$ cat src/rtl/trigger_buffer_manager_pkg.sv
// rtl/trigger_buffer_manager_pkg.sv - shared state encoding and width helper for the trigger buffer manager
package trigger_buffer_manager_pkg;

  typedef enum logic {
    IDLE    = 1'b0,
    HOLDOFF = 1'b1
  } state_e;

  // Index width for a buffer count; never below one bit so vectors stay legal.
  function automatic int buf_bits(input int n);
    return (n > 1) ? $clog2(n) : 1;
  endfunction

endpackage

$ cat src/rtl/trigger_buffer_manager_if.sv
// rtl/trigger_buffer_manager_if.sv - event generator link: digitize report out, buffer release in
interface trigger_buffer_manager_if
  import trigger_buffer_manager_pkg::*;
#(
  parameter int NUM_BUF = 4,
  parameter int NUM_SRC = 4
);
  localparam int BUF_BITS = buf_bits(NUM_BUF);

  logic                clear_i;
  logic [BUF_BITS-1:0] clear_buffer_i;
  logic                digitize_o;
  logic [BUF_BITS-1:0] digitize_buffer_o;
  logic [NUM_SRC-1:0]  digitize_source_o;
  logic [NUM_BUF-1:0]  buffer_status_o;

  // Buffer manager side.
  modport master (
    input  clear_i, clear_buffer_i,
    output digitize_o, digitize_buffer_o, digitize_source_o, buffer_status_o
  );

  // Event generator side.
  modport slave (
    output clear_i, clear_buffer_i,
    input  digitize_o, digitize_buffer_o, digitize_source_o, buffer_status_o
  );
endinterface

$ cat src/rtl/trigger_buffer_manager_sat_counter.sv
// rtl/trigger_buffer_manager_sat_counter.sv - saturating per-second event counter with PPS snapshot
module sat_counter #(
  parameter int CNT_BITS = 32
) (
  input  logic                clk_i,
  input  logic                rst_n_i,
  input  logic                inc_i,
  input  logic                pps_i,
  output logic [CNT_BITS-1:0] count_o
);

  logic [CNT_BITS-1:0] run_q;
  logic [CNT_BITS-1:0] count_q;

  // On PPS publish the finished second and restart, counting the PPS cycle's own event.
  always_ff @(posedge clk_i or negedge rst_n_i) begin
    if (!rst_n_i) begin
      run_q   <= '0;
      count_q <= '0;
    end else if (pps_i) begin
      count_q <= run_q;
      run_q   <= {{(CNT_BITS-1){1'b0}}, inc_i};
    end else if (inc_i && (run_q != {CNT_BITS{1'b1}})) begin
      run_q   <= run_q + {{(CNT_BITS-1){1'b0}}, 1'b1};
    end
  end

  assign count_o = count_q;

endmodule

$ cat src/rtl/trigger_buffer_manager.sv
// rtl/trigger_buffer_manager.sv - round-robin hold buffer allocation with holdoff and dead/drop accounting
module trigger_buffer_manager
  import trigger_buffer_manager_pkg::*;
#(
  parameter int NUM_BUF      = 4,
  parameter int NUM_SRC      = 4,
  parameter int HOLDOFF_BITS = 8,
  parameter int CNT_BITS     = 32
) (
  input  logic                    clk250_i,
  input  logic                    rst_n_i,
  input  logic [NUM_SRC-1:0]      trig_i,
  input  logic [NUM_SRC-1:0]      trig_mask_i,
  input  logic [HOLDOFF_BITS-1:0] holdoff_i,
  input  logic                    pps_i,
  output logic [NUM_BUF-1:0]      HOLD_o,
  output logic                    dead_o,
  output logic [CNT_BITS-1:0]     dead_count_o,
  output logic [CNT_BITS-1:0]     drop_count_o,
  trigger_buffer_manager_if.master evt_if
);

  localparam int BUF_BITS = buf_bits(NUM_BUF);

  state_e                  state_q;
  logic [HOLDOFF_BITS-1:0] cnt_q;
  logic [BUF_BITS-1:0]     wr_ptr_q;
  logic [NUM_BUF-1:0]      hold_q, hold_d;
  logic                    qual_q;
  logic                    digitize_q;
  logic [BUF_BITS-1:0]     dig_buf_q;
  logic [NUM_SRC-1:0]      dig_src_q;

  logic [NUM_SRC-1:0] src_masked;
  logic               qual, trig_edge, dead_w, accept, drop;

  assign src_masked = trig_i & ~trig_mask_i;
  assign qual       = |src_masked;
  assign trig_edge  = qual & ~qual_q;
  // Dead uses the pre-clear hold bit, so a clear landing with an edge cannot rescue that edge.
  assign dead_w     = (state_q == HOLDOFF) | hold_q[wr_ptr_q];
  assign accept     = trig_edge & ~dead_w;
  assign drop       = trig_edge & dead_w;

  // Next hold vector: release first, then claim; they never collide since claiming needs a free buffer.
  always_comb begin
    hold_d = hold_q;
    if (evt_if.clear_i) hold_d[evt_if.clear_buffer_i] = 1'b0;
    if (accept)         hold_d[wr_ptr_q] = 1'b1;
  end

  // Hold bits and the previous qualified level used for edge detection.
  always_ff @(posedge clk250_i or negedge rst_n_i) begin
    if (!rst_n_i) begin
      hold_q <= '0;
      qual_q <= 1'b0;
    end else begin
      hold_q <= hold_d;
      qual_q <= qual;
    end
  end

  // Allocation FSM: accept in IDLE, then sit out holdoff_i+1 cycles in HOLDOFF.
  always_ff @(posedge clk250_i or negedge rst_n_i) begin
    if (!rst_n_i) begin
      state_q    <= IDLE;
      cnt_q      <= '0;
      wr_ptr_q   <= '0;
      digitize_q <= 1'b0;
      dig_buf_q  <= '0;
      dig_src_q  <= '0;
    end else begin
      digitize_q <= 1'b0;
      case (state_q)
        IDLE: begin
          if (accept) begin
            digitize_q <= 1'b1;
            dig_buf_q  <= wr_ptr_q;
            dig_src_q  <= src_masked;
            wr_ptr_q   <= wr_ptr_q + {{(BUF_BITS-1){1'b0}}, 1'b1};
            cnt_q      <= holdoff_i;
            state_q    <= HOLDOFF;
          end
        end
        HOLDOFF: begin
          if (cnt_q == '0) state_q <= IDLE;
          else             cnt_q   <= cnt_q - {{(HOLDOFF_BITS-1){1'b0}}, 1'b1};
        end
        default: state_q <= IDLE;
      endcase
    end
  end

  sat_counter #(.CNT_BITS(CNT_BITS)) u_dead_cnt (
    .clk_i   (clk250_i),
    .rst_n_i (rst_n_i),
    .inc_i   (dead_w),
    .pps_i   (pps_i),
    .count_o (dead_count_o)
  );

  sat_counter #(.CNT_BITS(CNT_BITS)) u_drop_cnt (
    .clk_i   (clk250_i),
    .rst_n_i (rst_n_i),
    .inc_i   (drop),
    .pps_i   (pps_i),
    .count_o (drop_count_o)
  );

  assign HOLD_o                   = hold_q;
  assign dead_o                   = dead_w;
  assign evt_if.digitize_o        = digitize_q;
  assign evt_if.digitize_buffer_o = dig_buf_q;
  assign evt_if.digitize_source_o = dig_src_q;
  assign evt_if.buffer_status_o   = hold_q;

endmodule

$ cat src/flat_wrapper.sv
// flat-port wrapper written by rule: the top's interface ports become plain ports
module trigger_buffer_manager_flat import trigger_buffer_manager_pkg::*;
#(
  parameter int NUM_BUF      = 4,
  parameter int NUM_SRC      = 4,
  parameter int HOLDOFF_BITS = 8,
  parameter int CNT_BITS     = 32
)
  (clk250_i, rst_n_i, trig_i, trig_mask_i, holdoff_i, pps_i, HOLD_o, dead_o, dead_count_o, drop_count_o, evt_if_clear_i, evt_if_clear_buffer_i, evt_if_digitize_o, evt_if_digitize_buffer_o, evt_if_digitize_source_o, evt_if_buffer_status_o);
  trigger_buffer_manager_if #(.NUM_BUF(NUM_BUF), .NUM_SRC(NUM_SRC)) evt_if_i ();
  input  logic clk250_i;
  input  logic rst_n_i;
  input  logic [NUM_SRC-1:0] trig_i;
  input  logic [NUM_SRC-1:0] trig_mask_i;
  input  logic [HOLDOFF_BITS-1:0] holdoff_i;
  input  logic pps_i;
  output logic [NUM_BUF-1:0] HOLD_o;
  output logic dead_o;
  output logic [CNT_BITS-1:0] dead_count_o;
  output logic [CNT_BITS-1:0] drop_count_o;
  input wire logic [$bits(evt_if_i.clear_i)-1:0] evt_if_clear_i;
  input wire logic [$bits(evt_if_i.clear_buffer_i)-1:0] evt_if_clear_buffer_i;
  output wire logic [$bits(evt_if_i.digitize_o)-1:0] evt_if_digitize_o;
  output wire logic [$bits(evt_if_i.digitize_buffer_o)-1:0] evt_if_digitize_buffer_o;
  output wire logic [$bits(evt_if_i.digitize_source_o)-1:0] evt_if_digitize_source_o;
  output wire logic [$bits(evt_if_i.buffer_status_o)-1:0] evt_if_buffer_status_o;
  assign evt_if_i.clear_i = evt_if_clear_i;
  assign evt_if_i.clear_buffer_i = evt_if_clear_buffer_i;
  assign evt_if_digitize_o = evt_if_i.digitize_o;
  assign evt_if_digitize_buffer_o = evt_if_i.digitize_buffer_o;
  assign evt_if_digitize_source_o = evt_if_i.digitize_source_o;
  assign evt_if_buffer_status_o = evt_if_i.buffer_status_o;
  trigger_buffer_manager #(.NUM_BUF(NUM_BUF), .NUM_SRC(NUM_SRC), .HOLDOFF_BITS(HOLDOFF_BITS), .CNT_BITS(CNT_BITS)) u_core (.clk250_i(clk250_i), .rst_n_i(rst_n_i), .trig_i(trig_i), .trig_mask_i(trig_mask_i), .holdoff_i(holdoff_i), .pps_i(pps_i), .HOLD_o(HOLD_o), .dead_o(dead_o), .dead_count_o(dead_count_o), .drop_count_o(drop_count_o), .evt_if(evt_if_i));
endmodule
$ cat config.mk
export PLATFORM = asap7
export DESIGN_NAME = trigger_buffer_manager_flat
export DESIGN_NICKNAME = d
export VERILOG_FILES = /design/src/rtl/trigger_buffer_manager_pkg.sv /design/src/rtl/trigger_buffer_manager_if.sv /design/src/rtl/trigger_buffer_manager_sat_counter.sv /design/src/rtl/trigger_buffer_manager.sv /design/src/flat_wrapper.sv
export SDC_FILE = /design/constraint.sdc
export NUM_CORES = 1
export LEC_CHECK = 0
export BUFFER_PORTS_ARGS = -buffer_cell BUFx3_ASAP7_75t_R
export CAP_MARGIN = 20
export CORE_ASPECT_RATIO = 0.8
export CORE_UTILIZATION = 44
export CORNER = WC
export DETAILED_ROUTE_END_ITERATION = 8
export PLACE_DENSITY = 0.67
export SLEW_MARGIN = 10
export SYNTH_ARGS = -nofsm -noshare
export SYNTH_HDL_FRONTEND = slang
export SYNTH_HIERARCHICAL = 1
export SYNTH_MINIMUM_KEEP_SIZE = 0
export SYNTH_SLANG_ARGS = --single-unit
$ cat constraint.sdc
# times in ps, capacitances in fF
create_clock -name clk250_i -period 610 [get_ports clk250_i]
set_clock_uncertainty 20 [all_clocks]
set_input_delay 30.5 -clock clk250_i [delete_from_list [all_inputs] [get_ports clk250_i]]
set_output_delay 30.5 -clock clk250_i [all_outputs]
set_load 2 [all_outputs]
==> results of run 1 <==
==> power breakdown <==
part / switching, mW / internal (mW)
Combinational: 0.102 / 0.0957
Clock: 0.0923 / 0.112
Sequential: 0.0217 / 0.200
Total: 0.216 / 0.407
==> state kept, by name (all words and copies together), names as in the netlist <==
name	flops
u_core/evt_if.digitize_buffer_o	2
u_core/state_q	1
u_core/cnt_q	8
u_core/u_dead_cnt/run_q	32
u_core/wr_ptr_q	2
u_core/u_drop_cnt/run_q	32
u_core/evt_if.digitize_o	1
u_core/evt_if.digitize_source_o	4
u_core/qual_q	1
u_core/u_dead_cnt/count_o	32
u_core/u_drop_cnt/count_o	32
u_core/HOLD_o	4
==> routing by layer <==
layer	routed length (um)	global-route usage, %	share of wire, %
M2	1018	22.10	42
M3	1094	15.42	46
M4	243	2.713	10
M5	48	1.944	2.0
M6	0	0	0
M7	0	0	0
==> worst max path at each step <==
| stage | from | endpoint | slack (ps) | cells after the start |
|---|---|---|---|---|
| after floorplan | u_core/wr_ptr_q[1] | u_core/u_drop_cnt/run_q[25] | 6 | 11 |
| after detailed placement | u_core/wr_ptr_q[0] | u_core/u_drop_cnt/run_q[27] | 29 | 9 |
| after global placement | u_core/wr_ptr_q[0] | u_core/u_drop_cnt/run_q[21] | 39 | 9 |
| final | u_core/wr_ptr_q[0] | u_core/u_dead_cnt/run_q[27] | 24 | 10 |
| after global routing | u_core/wr_ptr_q[0] | u_core/u_dead_cnt/run_q[27] | 4 | 10 |
| after CTS | u_core/wr_ptr_q[0] | u_core/u_dead_cnt/run_q[27] | 4 | 10 |
==> cell type report <==
type / count / area, um^2 / share of cell area, %
multi-input cells: 482 / 50.51 / 34.70
clock inverters: 10 / 0.8602 / 0.5909
well taps: 108 / 3.149 / 2.163
clock buffers: 21 / 3.995 / 2.744
repair buffers: 203 / 16.74 / 11.50
flip-flops and latches: 151 / 57.24 / 39.32
inverters: 146 / 6.474 / 4.447
tie cells: 151 / 6.605 / 4.537
==> repair_timing <==
item                                   CTS  global route
endpoints found under the hold margin  122             0
setup buffers                            0             4
hold buffers                            65             0
setup endpoints to repair                0             1
==> stage by stage <==
| step | std cells | total power, mW | hold slack, ps | util (%) | area [um^2] |
|---|---|---|---|---|---|
| final | 1272 | 0.6250 | 8.970 | 53.90 | 145.6 |
| after global routing | 1272 | 0.6477 | 2.777 | 53.90 | 145.6 |
| after CTS | 1268 | 0.6234 | 3.641 | 53.79 | 145.3 |
| after detailed placement | 1172 | 0.4086 | 42.15 | 50.17 | 135.5 |
| after global placement | 1172 | 0.4071 | 39.57 | 50.17 | 135.5 |
| after floorplan | 996 | 0.3654 | -17.75 | - | 127.6 |
==> cells in the mapped netlist, types with 8 or more instances <==
| cell | instances |
|---|---|
| OR4x1_ASAP7_75t_R | 20 |
| AND2x2_ASAP7_75t_R | 9 |
| OA21x2_ASAP7_75t_R | 80 |
| OA211x2_ASAP7_75t_R | 10 |
| NOR2x1_ASAP7_75t_R | 28 |
| AO21x1_ASAP7_75t_R | 44 |
| AND4x1_ASAP7_75t_R | 15 |
| OR4x2_ASAP7_75t_R | 8 |
| BUFx3_ASAP7_75t_R | 9 |
| BUFx2_ASAP7_75t_R | 31 |
| NOR3x1_ASAP7_75t_R | 10 |
| BUFx6f_ASAP7_75t_R | 24 |
| AND5x1_ASAP7_75t_R | 9 |
| OR5x1_ASAP7_75t_R | 12 |
| AND3x1_ASAP7_75t_R | 46 |
| OR3x1_ASAP7_75t_R | 29 |
| INVx1_ASAP7_75t_R | 143 |
| NAND2x1_ASAP7_75t_R | 81 |
| AOI21x1_ASAP7_75t_R | 15 |
| AOI211x1_ASAP7_75t_R | 9 |
| DFFASRHQNx1_ASAP7_75t_R | 151 |
==> critical path, cell delays in order, from the launching register on <==
cell and delay (ps):
DFFASRHQNx1_ASAP7_75t_R 115, AND2x2_ASAP7_75t_R 48, AO21x1_ASAP7_75t_R 32, AO32x1_ASAP7_75t_R 54, INVx2_ASAP7_75t_R 28, BUFx3_ASAP7_75t_R 42
OAI21x1_ASAP7_75t_R 22, OR4x2_ASAP7_75t_R 87, OA31x2_ASAP7_75t_R 45, AOI211x1_ASAP7_75t_R 21, BUFx2_ASAP7_75t_R 35
==> cell families (layout without fill, tap and decap cells) <==
kind of cell    Yosys count  after routing  share of synthesized area [%]
buf+inv                 212            380                          10.94
simple gates            290            290                          23.39
other cells               3            151                         0.1083
flops                   151            151                          47.26
xor+xnor                  5              5                         0.6620
compound gates          187            187                          17.65
==> impl_results.html, run 1 <==
<table>
<tr><th>Metric</th><th>Value</th></tr>
<tr><th colspan="2">Setup path</th></tr>
<tr><td>Arrival time at the worst endpoint</td><td>about 660 ps</td></tr>
<tr><td>Sort of element at the start of the critical path</td><td>register</td></tr>
<tr><td>Worst Path Max Fanout</td><td>7</td></tr>
<tr><td>Length in cells of the worst reg-to-reg path</td><td>10</td></tr>
<tr><td>Reg2reg start</td><td>u_core/wr_ptr_q[0]</td></tr>
<tr><td>Capturing point of the worst reg2reg path</td><td>u_core/u_dead_cnt/run_q[27]</td></tr>
<tr><td>Critical Path End Type</td><td>register</td></tr>
<tr><td>Internal reg-to-reg setup slack</td><td>between 20 and 25 ps</td></tr>
<tr><td>Worst Setup Path Type</td><td>register to register</td></tr>
<tr><td>Worst EP required</td><td>about 700 ps</td></tr>
<tr><th colspan="2">Yosys</th></tr>
<tr><td>Area of the mapped netlist</td><td>about 120 um^2</td></tr>
<tr><td>Largest area contributor in the netlist</td><td>DFFASRHQNx1_ASAP7_75t_R</td></tr>
<tr><td>FFs w/ async S/R, synth</td><td>between 90% and 100%</td></tr>
<tr><td>Ys flop type</td><td>DFFASRHQNx1_ASAP7_75t_R</td></tr>
<tr><td>Average footprint of a synthesized cell</td><td>0.1428 um^2</td></tr>
<tr><td>Sequential area share after synthesis</td><td>47.26%</td></tr>
<tr><td>Count of yosys warnings during synthesis</td><td>35</td></tr>
<tr><td>Cell count after synthesis</td><td>between 800 and 900</td></tr>
<tr><td>Number of distinct library cell variants in the gate-level netlist after synthesis</td><td>between 40 and 50</td></tr>
<tr><td>Number of flip-flops and latches in the synthesized netlist</td><td>~150</td></tr>
<tr><td>Main area contributors after synthesis</td><td>DFFASRHQNx1_ASAP7_75t_R 47%, OA21x2_ASAP7_75t_R 6.7%, NAND2x1_ASAP7_75t_R 5.8%</td></tr>
<tr><td>Area fraction of the dominant cell type after synthesis</td><td>approximately 47%</td></tr>
<tr><th colspan="2">Placed design</th></tr>
<tr><td>GP Congestion</td><td>0.5633</td></tr>
<tr><td>Detailed-placement wirelength estimate</td><td>roughly 1.6 mm</td></tr>
<tr><td>Setup slack at placement</td><td>29.08 ps</td></tr>
<tr><td>I/O Buffers</td><td>around 100</td></tr>
<tr><th colspan="2">Finish</th></tr>
<tr><td>Layout overhead on the synthesized area</td><td>20.17%</td></tr>
<tr><td>Net total in the final layout</td><td>about 1200</td></tr>
<tr><td>Leading cell types in the layout, fill and taps excluded</td><td>151 x DFFASRHQNx1_ASAP7_75t_R, 151 x TIEHIx1_ASAP7_75t_R, 143 x INVx1_ASAP7_75t_R</td></tr>
<tr><td>Share of post-route cells with drive strength above 1</td><td>about a third</td></tr>
<tr><td>Fill cell instance count of the final layout</td><td>between 1000 and 1500</td></tr>
<tr><td>Diodes inserted</td><td>0</td></tr>
<tr><th colspan="2">Clocking</th></tr>
<tr><td>Clock sink total</td><td>about 150</td></tr>
<tr><td>Clock buffer depth</td><td>2</td></tr>
<tr><td>Root buf cell</td><td>BUFx4_ASAP7_75t_R</td></tr>
<tr><td>Clock Latency Late Sink</td><td>~130 ps</td></tr>
<tr><td>Clock transition at path regs</td><td>23 ps</td></tr>
<tr><td>CTS Buf Count</td><td>17</td></tr>
<tr><td>H-Tree Level Count</td><td>4</td></tr>
<tr><td>Clock tree from TritonCTS</td><td>built</td></tr>
<tr><th colspan="2">Route</th></tr>
<tr><td># DRC</td><td>0</td></tr>
<tr><td>DRC marker count from the first detailed-route iteration</td><td>approximately 260</td></tr>
<tr><td>Via count</td><td>just under 9000</td></tr>
<tr><td>Routed via count divided by cell count</td><td>a little under 7</td></tr>
<tr><td>Number of detailed-route iterations in the first pass</td><td>4</td></tr>
<tr><td>WL/cell</td><td>1.890 um</td></tr>
<tr><td>Final routed wirelength across all metal layers</td><td>around 2.4 mm</td></tr>
<tr><td>Antenna viol nets, final</td><td>0</td></tr>
<tr><th colspan="2">GRT</th></tr>
<tr><td>Via count of the first global-routing pass</td><td>roughly 8000</td></tr>
<tr><td>Overflow left after global routing</td><td>0</td></tr>
<tr><td>GR Util All Layers</td><td>about 8.5%</td></tr>
<tr><td>Largest net degree at the start of global routing</td><td>between 80 and 90</td></tr>
<tr><td>Global-route wire length before repair</td><td>around 3.9 mm</td></tr>
<tr><th colspan="2">Floorplan</th></tr>
<tr><td>Boundary Pins</td><td>around 100</td></tr>
<tr><td>Number of rows created at floorplan</td><td>54</td></tr>
<tr><td>Die outline area</td><td>between 300 and 400 um^2</td></tr>
<tr><td>Starting utilization of the core area</td><td>between 40 and 50%</td></tr>
<tr><td>Die Ht</td><td>roughly 17 um</td></tr>
<tr><td>Die boundary width</td><td>roughly 21 um</td></tr>
<tr><td>Area of the core region</td><td>approximately 270 um^2</td></tr>
<tr><th colspan="2">Timing</th></tr>
<tr><td>Final cycle utilization of the critical path</td><td>96.10%</td></tr>
<tr><td>Setup tns final</td><td>0 ps</td></tr>
<tr><td>Final Hold Viols</td><td>0</td></tr>
<tr><td>Min Tclk post-route</td><td>around 590 ps</td></tr>
<tr><td>Number of endpoints failing setup at the final stage</td><td>0</td></tr>
<tr><td>Worst slew margin relative to its limit</td><td>a little over a quarter</td></tr>
<tr><td>Worst path setup slack after routing</td><td>23.81 ps</td></tr>
<tr><td>Maximum achievable frequency</td><td>between 1.5 and 2 GHz</td></tr>
<tr><td>Worst slew pin tran</td><td>233.2 ps</td></tr>
<tr><td>Final Slew Violations</td><td>0</td></tr>
<tr><td>RSZ-0062 raised after global routing</td><td>no</td></tr>
<tr><th colspan="2">Pwr</th></tr>
<tr><td>Power density over the cells</td><td>between 4000 and 5000 mW/mm^2</td></tr>
<tr><td>Max IR drop VDD</td><td>0.002032 V</td></tr>
<tr><td>Static leakage power</td><td>about 1400 nW</td></tr>
<tr><th colspan="2">Hold path</th></tr>
<tr><td>End point of the most critical hold path</td><td>u_core/HOLD_o[1]</td></tr>
<tr><td>Min-delay src</td><td>evt_if_clear_buffer_i[0]</td></tr>
<tr><td>Class of the tightest hold or removal check</td><td>input pin to register</td></tr>
<tr><td>WHS Path Cells</td><td>6</td></tr>
<tr><th colspan="2">Job</th></tr>
<tr><td>Max-cap violation count</td><td>0</td></tr>
<tr><th colspan="2">Run status</th></tr>
<tr><td>Status</td><td>finished, final reports clean</td></tr>
</table>
Note: power is estimated with default switching activity, not from simulation.
==> run 2: changes to the inputs <==
--- a/config.mk
+++ b/config.mk
@@ -11,6 +11,7 @@
 export CORE_UTILIZATION = 44
 export CORNER = WC
 export DETAILED_ROUTE_END_ITERATION = 8
+export GPL_TIMING_DRIVEN = 0
 export PLACE_DENSITY = 0.67
 export SLEW_MARGIN = 10
 export SYNTH_ARGS = -nofsm -noshare
==> run 2 against run 1 <==
Critical path depth is 1 higher. Clock-buffer cell count is 2 lower. Flip-flop and latch count stayed put. Critical path type unchanged. Combinational power is 6% higher. Cell count is 2.6% higher. Sequential power hardly changed.
==> impl_results.html, run 2 (synthesis results as in run 1) <==
<table>
<tr><th>Metric</th><th>Value</th></tr>
<tr><th colspan="2">Run status</th></tr>
<tr><td>Status</td><td>finished, final reports clean (unchanged)</td></tr>
<tr><th colspan="2">Setup path</th></tr>
<tr><td>Capturing point of the worst reg2reg path</td><td>u_core/u_drop_cnt/run_q[25] (was u_core/u_dead_cnt/run_q[27])</td></tr>
<tr><td>Worst Setup Path Type</td><td>register to register (unchanged)</td></tr>
<tr><td>Sort of element at the start of the critical path</td><td>register (unchanged)</td></tr>
<tr><td>Most prevalent standard cell on the critical path</td><td>BUFx6f_ASAP7_75t_R</td></tr>
<tr><td>Arrival time at the worst endpoint</td><td>671 ps (was 658 ps)</td></tr>
<tr><td>Source of the critical timing path</td><td>u_core/wr_ptr_q[0] (unchanged)</td></tr>
<tr><td>Length in cells of the worst reg-to-reg path</td><td>11 (was 10)</td></tr>
<tr><td>Internal reg-to-reg setup slack</td><td>13 ps (was 24 ps)</td></tr>
<tr><td>Reg2reg start</td><td>u_core/wr_ptr_q[0] (unchanged)</td></tr>
<tr><td>Worst EP required</td><td>685 ps (was 682 ps)</td></tr>
<tr><td>Slowest library cell on the worst path</td><td>DFFASRHQNx1_ASAP7_75t_R (unchanged)</td></tr>
<tr><td>Critical Path End Type</td><td>register (unchanged)</td></tr>
<tr><td>Ordered list of cells on the worst path</td><td>AND2x2 -&gt; AO21x1 -&gt; AO32x1 -&gt; BUFx6f -&gt; INVx5 -&gt; AND2x4 -&gt; OAI21x1 -&gt; OR4x2 -&gt; NAND2x1 -&gt; OA211x2 -&gt; BUFx6f (was AND2x2 -&gt; AO21x1 -&gt; AO32x1 -&gt; INVx2 -&gt; BUFx3 -&gt; OAI21x1 -&gt; OR4x2 -&gt; OA31x2 -&gt; AOI211x1 -&gt; BUFx2)</td></tr>
<tr><td>Worst Path Max Fanout</td><td>14 (was 7)</td></tr>
<tr><td>Maximum cell stage delay along the critical path</td><td>117 ps (was 115 ps)</td></tr>
<tr><th colspan="2">Route</th></tr>
<tr><td>Final routed wirelength across all metal layers</td><td>2.483 mm (was 2.404 mm)</td></tr>
<tr><td>DRC marker count from the first detailed-route iteration</td><td>208 (was 255)</td></tr>
<tr><td>Antenna viol nets, final</td><td>0 (unchanged)</td></tr>
<tr><td>Number of detailed-route iterations in the first pass</td><td>4 (unchanged)</td></tr>
<tr><td>Routed via count divided by cell count</td><td>6.854 (was 6.836)</td></tr>
<tr><td># DRC</td><td>0 (unchanged)</td></tr>
<tr><td>WL/cell</td><td>1.903 um (was 1.890 um)</td></tr>
<tr><td>Via count</td><td>8944 (was 8696)</td></tr>
<tr><th colspan="2">Finish</th></tr>
<tr><td>Multi-input combinational cell area</td><td>50.56 um^2 (was 50.51 um^2)</td></tr>
<tr><td>Area taken by flip-flops and latches</td><td>57.24 um^2 (unchanged)</td></tr>
<tr><td>Fill cell instance count of the final layout</td><td>1456 (was 1485)</td></tr>
<tr><td>Final Instance Count excl. Fillers</td><td>1305 (was 1272)</td></tr>
<tr><td>Net total in the final layout</td><td>1206 (was 1174)</td></tr>
<tr><td>Diodes inserted</td><td>0 (unchanged)</td></tr>
<tr><td>Leading cell types in the layout, fill and taps excluded</td><td>151 x DFFASRHQNx1_ASAP7_75t_R, 151 x TIEHIx1_ASAP7_75t_R, 143 x INVx1_ASAP7_75t_R (unchanged)</td></tr>
<tr><td>Layout overhead on the synthesized area</td><td>25.12% (was 20.17%)</td></tr>
<tr><td>Share of post-route cells with drive strength above 1</td><td>34.25% (was 32.39%)</td></tr>
<tr><th colspan="2">Clocking</th></tr>
<tr><td>Clock tree from TritonCTS</td><td>built (unchanged)</td></tr>
<tr><td>Clock buffer depth</td><td>2 (unchanged)</td></tr>
<tr><td>Clock sink total</td><td>151 (unchanged)</td></tr>
<tr><td>CTS Buf Count</td><td>17 (unchanged)</td></tr>
<tr><td>Clock Latency Late Sink</td><td>127 ps (was 126 ps)</td></tr>
<tr><td>Root buf cell</td><td>BUFx4_ASAP7_75t_R (unchanged)</td></tr>
<tr><td>Clock transition at path regs</td><td>26 ps (was 23 ps)</td></tr>
<tr><td>H-Tree Level Count</td><td>4 (unchanged)</td></tr>
<tr><th colspan="2">GRT</th></tr>
<tr><td>Via count of the first global-routing pass</td><td>8079 (was 7783)</td></tr>
<tr><td>GR Util All Layers</td><td>8.822% (was 8.543%)</td></tr>
<tr><td>M2 Use GR</td><td>22.70% (was 22.10%)</td></tr>
<tr><td>Peak-usage layer in the global routing report</td><td>M2 (unchanged)</td></tr>
<tr><td>Largest net degree at the start of global routing</td><td>66 (was 83)</td></tr>
<tr><td>Overflow left after global routing</td><td>0 (unchanged)</td></tr>
<tr><td>Global-route wire length before repair</td><td>3.994 mm (was 3.883 mm)</td></tr>
<tr><td>Global-route track usage on M3</td><td>16.13% (was 15.42%)</td></tr>
<tr><td>M4 track demand over resource</td><td>2.779% (was 2.713%)</td></tr>
<tr><th colspan="2">Timing</th></tr>
<tr><td>Worst slew pin tran</td><td>222.6 ps (was 233.2 ps)</td></tr>
<tr><td>Final cycle utilization of the critical path</td><td>97.81% (was 96.10%)</td></tr>
<tr><td>Final Hold Viols</td><td>0 (unchanged)</td></tr>
<tr><td>RSZ-0062 raised after global routing</td><td>no (unchanged)</td></tr>
<tr><td>Final Slew Violations</td><td>0 (unchanged)</td></tr>
<tr><td>Number of endpoints failing setup at the final stage</td><td>0 (unchanged)</td></tr>
<tr><td>Maximum achievable frequency</td><td>1.676 GHz (was 1.706 GHz)</td></tr>
<tr><td>Worst slew margin relative to its limit</td><td>30.42% (was 27.12%)</td></tr>
<tr><td>Min Tclk post-route</td><td>596.6 ps (was 586.2 ps)</td></tr>
<tr><td>Worst Hold Margin</td><td>6.946 ps (was 8.970 ps)</td></tr>
<tr><th colspan="2">Pwr</th></tr>
<tr><td>Switching power of the nets</td><td>0.2293 mW (was 0.2163 mW)</td></tr>
<tr><td>Static leakage power</td><td>1568 nW (was 1416 nW)</td></tr>
<tr><td>Power share of the clock group</td><td>32.8% (was 32.7%)</td></tr>
<tr><td>Max IR drop VDD</td><td>0.001969 V (was 0.002032 V)</td></tr>
<tr><td>Power density over the cells</td><td>4247 mW/mm^2 (was 4294 mW/mm^2)</td></tr>
<tr><td>Part of the power in registers</td><td>34.5% (was 35.5%)</td></tr>
<tr><td>Combinational power share</td><td>32.7% (was 31.9%)</td></tr>
<tr><td>Pint</td><td>0.4128 mW (was 0.4072 mW)</td></tr>
<tr><td>Switch share</td><td>35.62% (was 34.61%)</td></tr>
<tr><th colspan="2">Hold path</th></tr>
<tr><td>Min-delay src</td><td>evt_if_clear_i (was evt_if_clear_buffer_i[0])</td></tr>
<tr><td>WHS Path Cells</td><td>6 (unchanged)</td></tr>
<tr><td>Class of the tightest hold or removal check</td><td>input pin to register (unchanged)</td></tr>
<tr><td>End point of the most critical hold path</td><td>u_core/HOLD_o[3] (was u_core/HOLD_o[1])</td></tr>
<tr><th colspan="2">Placed design</th></tr>
<tr><td>I/O Buffers</td><td>101 (unchanged)</td></tr>
<tr><td>GP Congestion</td><td>0.5730 (was 0.5633)</td></tr>
<tr><td>Number of placed instances with taps included</td><td>1207 (was 1172)</td></tr>
<tr><td>Detailed-placement wirelength estimate</td><td>1.759 mm (was 1.626 mm)</td></tr>
<tr><th colspan="2">Floorplan</th></tr>
<tr><td>Boundary Pins</td><td>102 (unchanged)</td></tr>
<tr><td>Die boundary width</td><td>20.55 um (unchanged)</td></tr>
<tr><td>Number of rows created at floorplan</td><td>54 (unchanged)</td></tr>
<tr><td>Starting utilization of the core area</td><td>44.85% (unchanged)</td></tr>
<tr><td>Die Ht</td><td>16.84 um (unchanged)</td></tr>
<tr><td>Area of the core region</td><td>270.1 um^2 (unchanged)</td></tr>
<tr><td>Die outline area</td><td>346.1 um^2 (unchanged)</td></tr>
<tr><th colspan="2">Job</th></tr>
<tr><td>Max-cap violation count</td><td>0 (unchanged)</td></tr>
</table>
[run 2: through the flow]
step / instance area (um^2) / total power [mW] / util [%] / TNS [ps] / worst slack [ps]
final: 151.6 / 0.6437 / 56.12 / 0 / 13.38
after global routing: 151.6 / 0.6675 / 56.12 / 0 / 0.4964
after CTS: 151.5 / 0.6451 / 56.12 / 0 / 5.453
after detailed placement: 140.6 / 0.4215 / 52.05 / -304.2 / -34.36
after global placement: 139.6 / 0.4191 / 51.69 / -338.3 / -37.58
after floorplan: 127.6 / 0.3654 / - / 0 / 6.216
[run 2: cell type report]
cell class | instances | share of cell area, %
Sequential cell | 151 | 37.77
Timing Repair Buffer | 169 | 9.639
Multi-Input combinational cell | 482 | 33.36
Buffer | 66 | 4.473
Tie cell | 151 | 4.358
Tap cell | 108 | 2.078
Clock inverter | 13 | 1.568
Clock buffer | 19 | 2.453
Inverter | 146 | 4.300
[run 2: metal layers]
metal	vias up	routed length, um
M1	3348	-
M2	4979	1082
M3	553	1109
M4	64	241
M5	0	49
M6	0	0
M7	-	0
[run 2: how the worst max path moves through the flow]
| stage | end | cells past startpoint |
|---|---|---|
| 2_1_floorplan | u_core/u_drop_cnt/run_q[25] | 11 |
| 3_3_place_gp | u_core/u_drop_cnt/run_q[25] | 11 |
| 3_5_place_dp | u_core/u_drop_cnt/run_q[25] | 11 |
| 4_1_cts | u_core/u_drop_cnt/run_q[25] | 11 |
| 5_1_grt | u_core/u_drop_cnt/run_q[25] | 11 |
| 6_report | u_core/u_drop_cnt/run_q[25] | 11 |
[run 2: worst max-delay path, delay by kind of cell (launching register included)]
| family | cells | cell delay (ps) |
|---|---|---|
| AOI/OAI and AO/OA | 4 | 149 |
| buffers and inverters | 3 | 84 |
| DFF | 1 | 117 |
| and+or+nand+nor | 4 | 193 |
[run 2: timing repair]
action                     CTS  global route
pin swaps                    0             1
hold buffers                62             0
setup buffers                4             0
hold endpoints to repair   178             0
gates resized for setup      3             1
setup endpoints to repair   23             3
[run 2: power by group through the flow]
stage / Clock [mW] / Sequential [mW] / Combinational, mW
floorplan: 0 / 0.223 / 0.143
global placement: 0 / 0.227 / 0.192
detailed placement: 0 / 0.227 / 0.195
CTS: 0.213 / 0.221 / 0.210
global route: 0.222 / 0.223 / 0.222
finish: 0.211 / 0.222 / 0.211
==> run 3: changes to the inputs <==
--- a/config.mk
+++ b/config.mk
@@ -13,6 +13,7 @@
 export DETAILED_ROUTE_END_ITERATION = 8
 export GPL_TIMING_DRIVEN = 0
 export PLACE_DENSITY = 0.67
+export REMOVE_ABC_BUFFERS = 1
 export SLEW_MARGIN = 10
 export SYNTH_ARGS = -nofsm -noshare
 export SYNTH_HDL_FRONTEND = slang
==> run 3 against run 2 <==
Total power decreased by 1.4%. Clock-buffer cell count increased by 2. Clock power increased by 2%. Design area decreased by 3.6%. Combinational power decreased by 6%. Maximum frequency increased by 1.2%. Hold slack improved by 1.2 ps. Cell count decreased by 4.4%. First-iteration DRC count increased by 4.8%. Non-clock buffer count decreased by 58. Die area unchanged. Via count decreased by 4.2%.
==> impl_results.html, run 3 (synthesis results as in run 1) <==
<table>
<tr><th>Metric</th><th>Value</th></tr>
<tr><th colspan="2">GRT</th></tr>
<tr><td>Global-route track usage on M3</td><td>15.54% (was 16.13%)</td></tr>
<tr><td>Via count of the first global-routing pass</td><td>7665 (was 8079)</td></tr>
<tr><td>Overflow left after global routing</td><td>0 (unchanged)</td></tr>
<tr><td>Peak-usage layer in the global routing report</td><td>M2 (unchanged)</td></tr>
<tr><td>GR Util All Layers</td><td>8.364% (was 8.822%)</td></tr>
<tr><td>Global-route wire length before repair</td><td>3.821 mm (was 3.994 mm)</td></tr>
<tr><td>M4 track demand over resource</td><td>2.401% (was 2.779%)</td></tr>
<tr><td>Largest net degree at the start of global routing</td><td>64 (was 66)</td></tr>
<tr><td>M2 Use GR</td><td>21.30% (was 22.70%)</td></tr>
<tr><th colspan="2">Timing</th></tr>
<tr><td>Min Tclk post-route</td><td>589.8 ps (was 596.6 ps)</td></tr>
<tr><td>Worst path setup slack after routing</td><td>20.21 ps (was 13.38 ps)</td></tr>
<tr><td>Setup tns final</td><td>0 ps (unchanged)</td></tr>
<tr><td>Worst slew pin tran</td><td>181.5 ps (was 222.6 ps)</td></tr>
<tr><td>Number of endpoints failing setup at the final stage</td><td>0 (unchanged)</td></tr>
<tr><td>Final Hold Viols</td><td>0 (unchanged)</td></tr>
<tr><td>Worst Hold Margin</td><td>8.173 ps (was 6.946 ps)</td></tr>
<tr><td>RSZ-0062 raised after global routing</td><td>no (unchanged)</td></tr>
<tr><td>Maximum achievable frequency</td><td>1.696 GHz (was 1.676 GHz)</td></tr>
<tr><td>Final Slew Violations</td><td>0 (unchanged)</td></tr>
<tr><td>Worst slew margin relative to its limit</td><td>43.27% (was 30.42%)</td></tr>
<tr><td>Final cycle utilization of the critical path</td><td>96.69% (was 97.81%)</td></tr>
<tr><th colspan="2">Route</th></tr>
<tr><td>DRC marker count from the first detailed-route iteration</td><td>218 (was 208)</td></tr>
<tr><td>Number of detailed-route iterations in the first pass</td><td>4 (unchanged)</td></tr>
<tr><td># DRC</td><td>0 (unchanged)</td></tr>
<tr><td>Routed via count divided by cell count</td><td>6.863 (was 6.854)</td></tr>
<tr><td>Antenna viol nets, final</td><td>0 (unchanged)</td></tr>
<tr><td>WL/cell</td><td>1.868 um (was 1.903 um)</td></tr>
<tr><td>Final routed wirelength across all metal layers</td><td>2.331 mm (was 2.483 mm)</td></tr>
<tr><td>Via count</td><td>8565 (was 8944)</td></tr>
<tr><th colspan="2">Pwr</th></tr>
<tr><td>Power density over the cells</td><td>4347 mW/mm^2 (was 4247 mW/mm^2)</td></tr>
<tr><td>Combinational power share</td><td>31.1% (was 32.7%)</td></tr>
<tr><td>Total design power</td><td>0.6350 mW (was 0.6437 mW)</td></tr>
<tr><td>Part of the power in registers</td><td>35.0% (was 34.5%)</td></tr>
<tr><td>Max IR drop VDD</td><td>0.001777 V (was 0.001969 V)</td></tr>
<tr><td>Power share of the clock group</td><td>33.9% (was 32.8%)</td></tr>
<tr><td>Switch share</td><td>34.74% (was 35.62%)</td></tr>
<tr><td>Pint</td><td>0.4129 mW (was 0.4128 mW)</td></tr>
<tr><td>Switching power of the nets</td><td>0.2206 mW (was 0.2293 mW)</td></tr>
<tr><td>Static leakage power</td><td>1425 nW (was 1568 nW)</td></tr>
<tr><th colspan="2">Finish</th></tr>
<tr><td>Leading cell types in the layout, fill and taps excluded</td><td>151 x DFFASRHQNx1_ASAP7_75t_R, 151 x TIEHIx1_ASAP7_75t_R, 141 x INVx1_ASAP7_75t_R (was 151 x DFFASRHQNx1_ASAP7_75t_R, 151 x TIEHIx1_ASAP7_75t_R, 143 x INVx1_ASAP7_75t_R)</td></tr>
<tr><td>Net total in the final layout</td><td>1149 (was 1206)</td></tr>
<tr><td>Area taken by flip-flops and latches</td><td>57.24 um^2 (unchanged)</td></tr>
<tr><td>Fill cell instance count of the final layout</td><td>1428 (was 1456)</td></tr>
<tr><td>Multi-input combinational cell area</td><td>50.74 um^2 (was 50.56 um^2)</td></tr>
<tr><td>Share of post-route cells with drive strength above 1</td><td>31.23% (was 34.25%)</td></tr>
<tr><td>Layout overhead on the synthesized area</td><td>20.59% (was 25.12%)</td></tr>
<tr><td>Diodes inserted</td><td>0 (unchanged)</td></tr>
<tr><td>Util after Layout</td><td>54.09% (was 56.12%)</td></tr>
<tr><th colspan="2">Setup path</th></tr>
<tr><td>Arrival time at the worst endpoint</td><td>662 ps (was 671 ps)</td></tr>
<tr><td>Length in cells of the worst reg-to-reg path</td><td>5 (was 11)</td></tr>
<tr><td>Worst Setup Path Type</td><td>register to register (unchanged)</td></tr>
<tr><td>Worst EP required</td><td>682 ps (was 685 ps)</td></tr>
<tr><td>Critical Path End Type</td><td>register (unchanged)</td></tr>
<tr><td>Source of the critical timing path</td><td>u_core/u_dead_cnt/run_q[11] (was u_core/wr_ptr_q[0])</td></tr>
<tr><td>Reg2reg start</td><td>u_core/u_dead_cnt/run_q[11] (was u_core/wr_ptr_q[0])</td></tr>
<tr><td>Sort of element at the start of the critical path</td><td>register (unchanged)</td></tr>
<tr><td>Capturing point of the worst reg2reg path</td><td>u_core/u_dead_cnt/run_q[17] (was u_core/u_drop_cnt/run_q[25])</td></tr>
<tr><td>Worst Setup EP</td><td>u_core/u_dead_cnt/run_q[17] (was u_core/u_drop_cnt/run_q[25])</td></tr>
<tr><td>Worst Path Max Fanout</td><td>26 (was 14)</td></tr>
<tr><td>Internal reg-to-reg setup slack</td><td>20 ps (was 13 ps)</td></tr>
<tr><th colspan="2">Floorplan</th></tr>
<tr><td>Number of rows created at floorplan</td><td>54 (unchanged)</td></tr>
<tr><td>Die Ht</td><td>16.84 um (unchanged)</td></tr>
<tr><td>Starting utilization of the core area</td><td>44.85% (unchanged)</td></tr>
<tr><td>Area of the core region</td><td>270.1 um^2 (unchanged)</td></tr>
<tr><td>Die boundary width</td><td>20.55 um (unchanged)</td></tr>
<tr><td>Die outline area</td><td>346.1 um^2 (unchanged)</td></tr>
<tr><td>Boundary Pins</td><td>102 (unchanged)</td></tr>
<tr><th colspan="2">Run status</th></tr>
<tr><td>Status</td><td>finished, final reports clean (unchanged)</td></tr>
<tr><th colspan="2">Placed design</th></tr>
<tr><td>Setup slack at placement</td><td>-191.8 ps (was -34.36 ps)</td></tr>
<tr><td>Detailed-placement wirelength estimate</td><td>1.546 mm (was 1.759 mm)</td></tr>
<tr><td>GP Congestion</td><td>0.5480 (was 0.5730)</td></tr>
<tr><td>I/O Buffers</td><td>101 (unchanged)</td></tr>
<tr><th colspan="2">Clocking</th></tr>
<tr><td>H-Tree Level Count</td><td>4 (unchanged)</td></tr>
<tr><td>Clock Latency Late Sink</td><td>125 ps (was 127 ps)</td></tr>
<tr><td>Clock sink total</td><td>151 (unchanged)</td></tr>
<tr><td>Clock tree from TritonCTS</td><td>built (unchanged)</td></tr>
<tr><td>Clock buffer depth</td><td>2 (unchanged)</td></tr>
<tr><td>Root buf cell</td><td>BUFx4_ASAP7_75t_R (unchanged)</td></tr>
<tr><td>Clock transition at path regs</td><td>23 ps (was 26 ps)</td></tr>
<tr><td>CTS Buf Count</td><td>17 (unchanged)</td></tr>
<tr><th colspan="2">Job</th></tr>
<tr><td>Max-cap violation count</td><td>0 (unchanged)</td></tr>
<tr><th colspan="2">Hold path</th></tr>
<tr><td>Class of the tightest hold or removal check</td><td>input pin to register (unchanged)</td></tr>
</table>
## run 3: cell count changes in the layout (fill, tap and decap cells not counted), moves of 2 or more
| cell | change |
|---|---|
| BUFx3_ASAP7_75t_R | -9 |
| INVx1_ASAP7_75t_R | -2 |
| BUFx12_ASAP7_75t_R | +2 |
| BUFx2_ASAP7_75t_R | -30 |
| INVx3_ASAP7_75t_R | +3 |
| BUFx4f_ASAP7_75t_R | -2 |
| BUFx10_ASAP7_75t_R | +3 |
| INVx2_ASAP7_75t_R | +2 |
| CKINVDCx5p33_ASAP7_75t_R | -4 |
| BUFx6f_ASAP7_75t_R | -23 |
| INVx6_ASAP7_75t_R | +2 |
| INVx5_ASAP7_75t_R | -3 |
## run 3: how the worst min path moves through the flow
stage          slack [ps]                     start  cells after the start                            endpoint
2_1_floorplan         -18                   rst_n_i                      0                    u_core/HOLD_o[0]
3_3_place_gp           62                 trig_i[3]                      3  u_core/evt_if.digitize_source_o[3]
3_5_place_dp           34                   rst_n_i                      1        u_core/u_drop_cnt/count_o[7]
4_1_cts                 1  evt_if_clear_buffer_i[1]                      6                    u_core/HOLD_o[2]
5_1_grt                 4              holdoff_i[2]                      5                     u_core/cnt_q[2]
6_report                8              holdoff_i[2]                      5                     u_core/cnt_q[2]
## run 3: timing repair
item                                   in CTS  in global routing
setup endpoints to repair                  65                  1
setup buffers                               7                  0
pin swaps                                   1                  1
endpoints found under the hold margin     195                  0
cloned                                      1                  0
hold buffers                               63                  0
## run 3: power by group through the flow
stage,clock [mW],sequential (mW),combinational (mW)
after floorplan,0,0.224,0.122
after global placement,0,0.229,0.175
after detailed placement,0,0.229,0.177
after CTS,0.217,0.222,0.198
after global routing,0.225,0.224,0.209
final,0.215,0.222,0.198
## run 3: metrics by stage
step	std cells	instance area (um^2)
2_1_floorplan	930	120.8
3_3_place_gp	1139	132.8
3_5_place_dp	1145	135.1
4_1_cts	1248	146.1
5_1_grt	1248	146.1
6_report	1248	146.1
## run 3: final cells by class
| class | instances | share of cell area, % |
|---|---|---|
| multi-input cells | 483 | 34.73 |
| well taps | 108 | 2.156 |
| clock inverters | 11 | 0.8584 |
| inverters | 146 | 4.472 |
| tie cells | 151 | 4.521 |
| flip-flops and latches | 151 | 39.19 |
| repair buffers | 177 | 11.23 |
| clock buffers | 21 | 2.845 |
## run 3: critical path, cell delays in order (launching register included)
cell	delay [ps]
DFFASRHQNx1_ASAP7_75t_R	137
OR5x1_ASAP7_75t_R	92
OR4x1_ASAP7_75t_R	101
OA31x2_ASAP7_75t_R	104
NAND2x1_ASAP7_75t_R	51
OA211x2_ASAP7_75t_R	48
## run 3: metal layers
layer | wire length [um] | vias up
M1 | - | 3237
M7 | 0 | -
M2 | 998 | 4777
M3 | 1080 | 489
M4 | 206 | 62
M6 | 0 | 0
M5 | 46 | 0
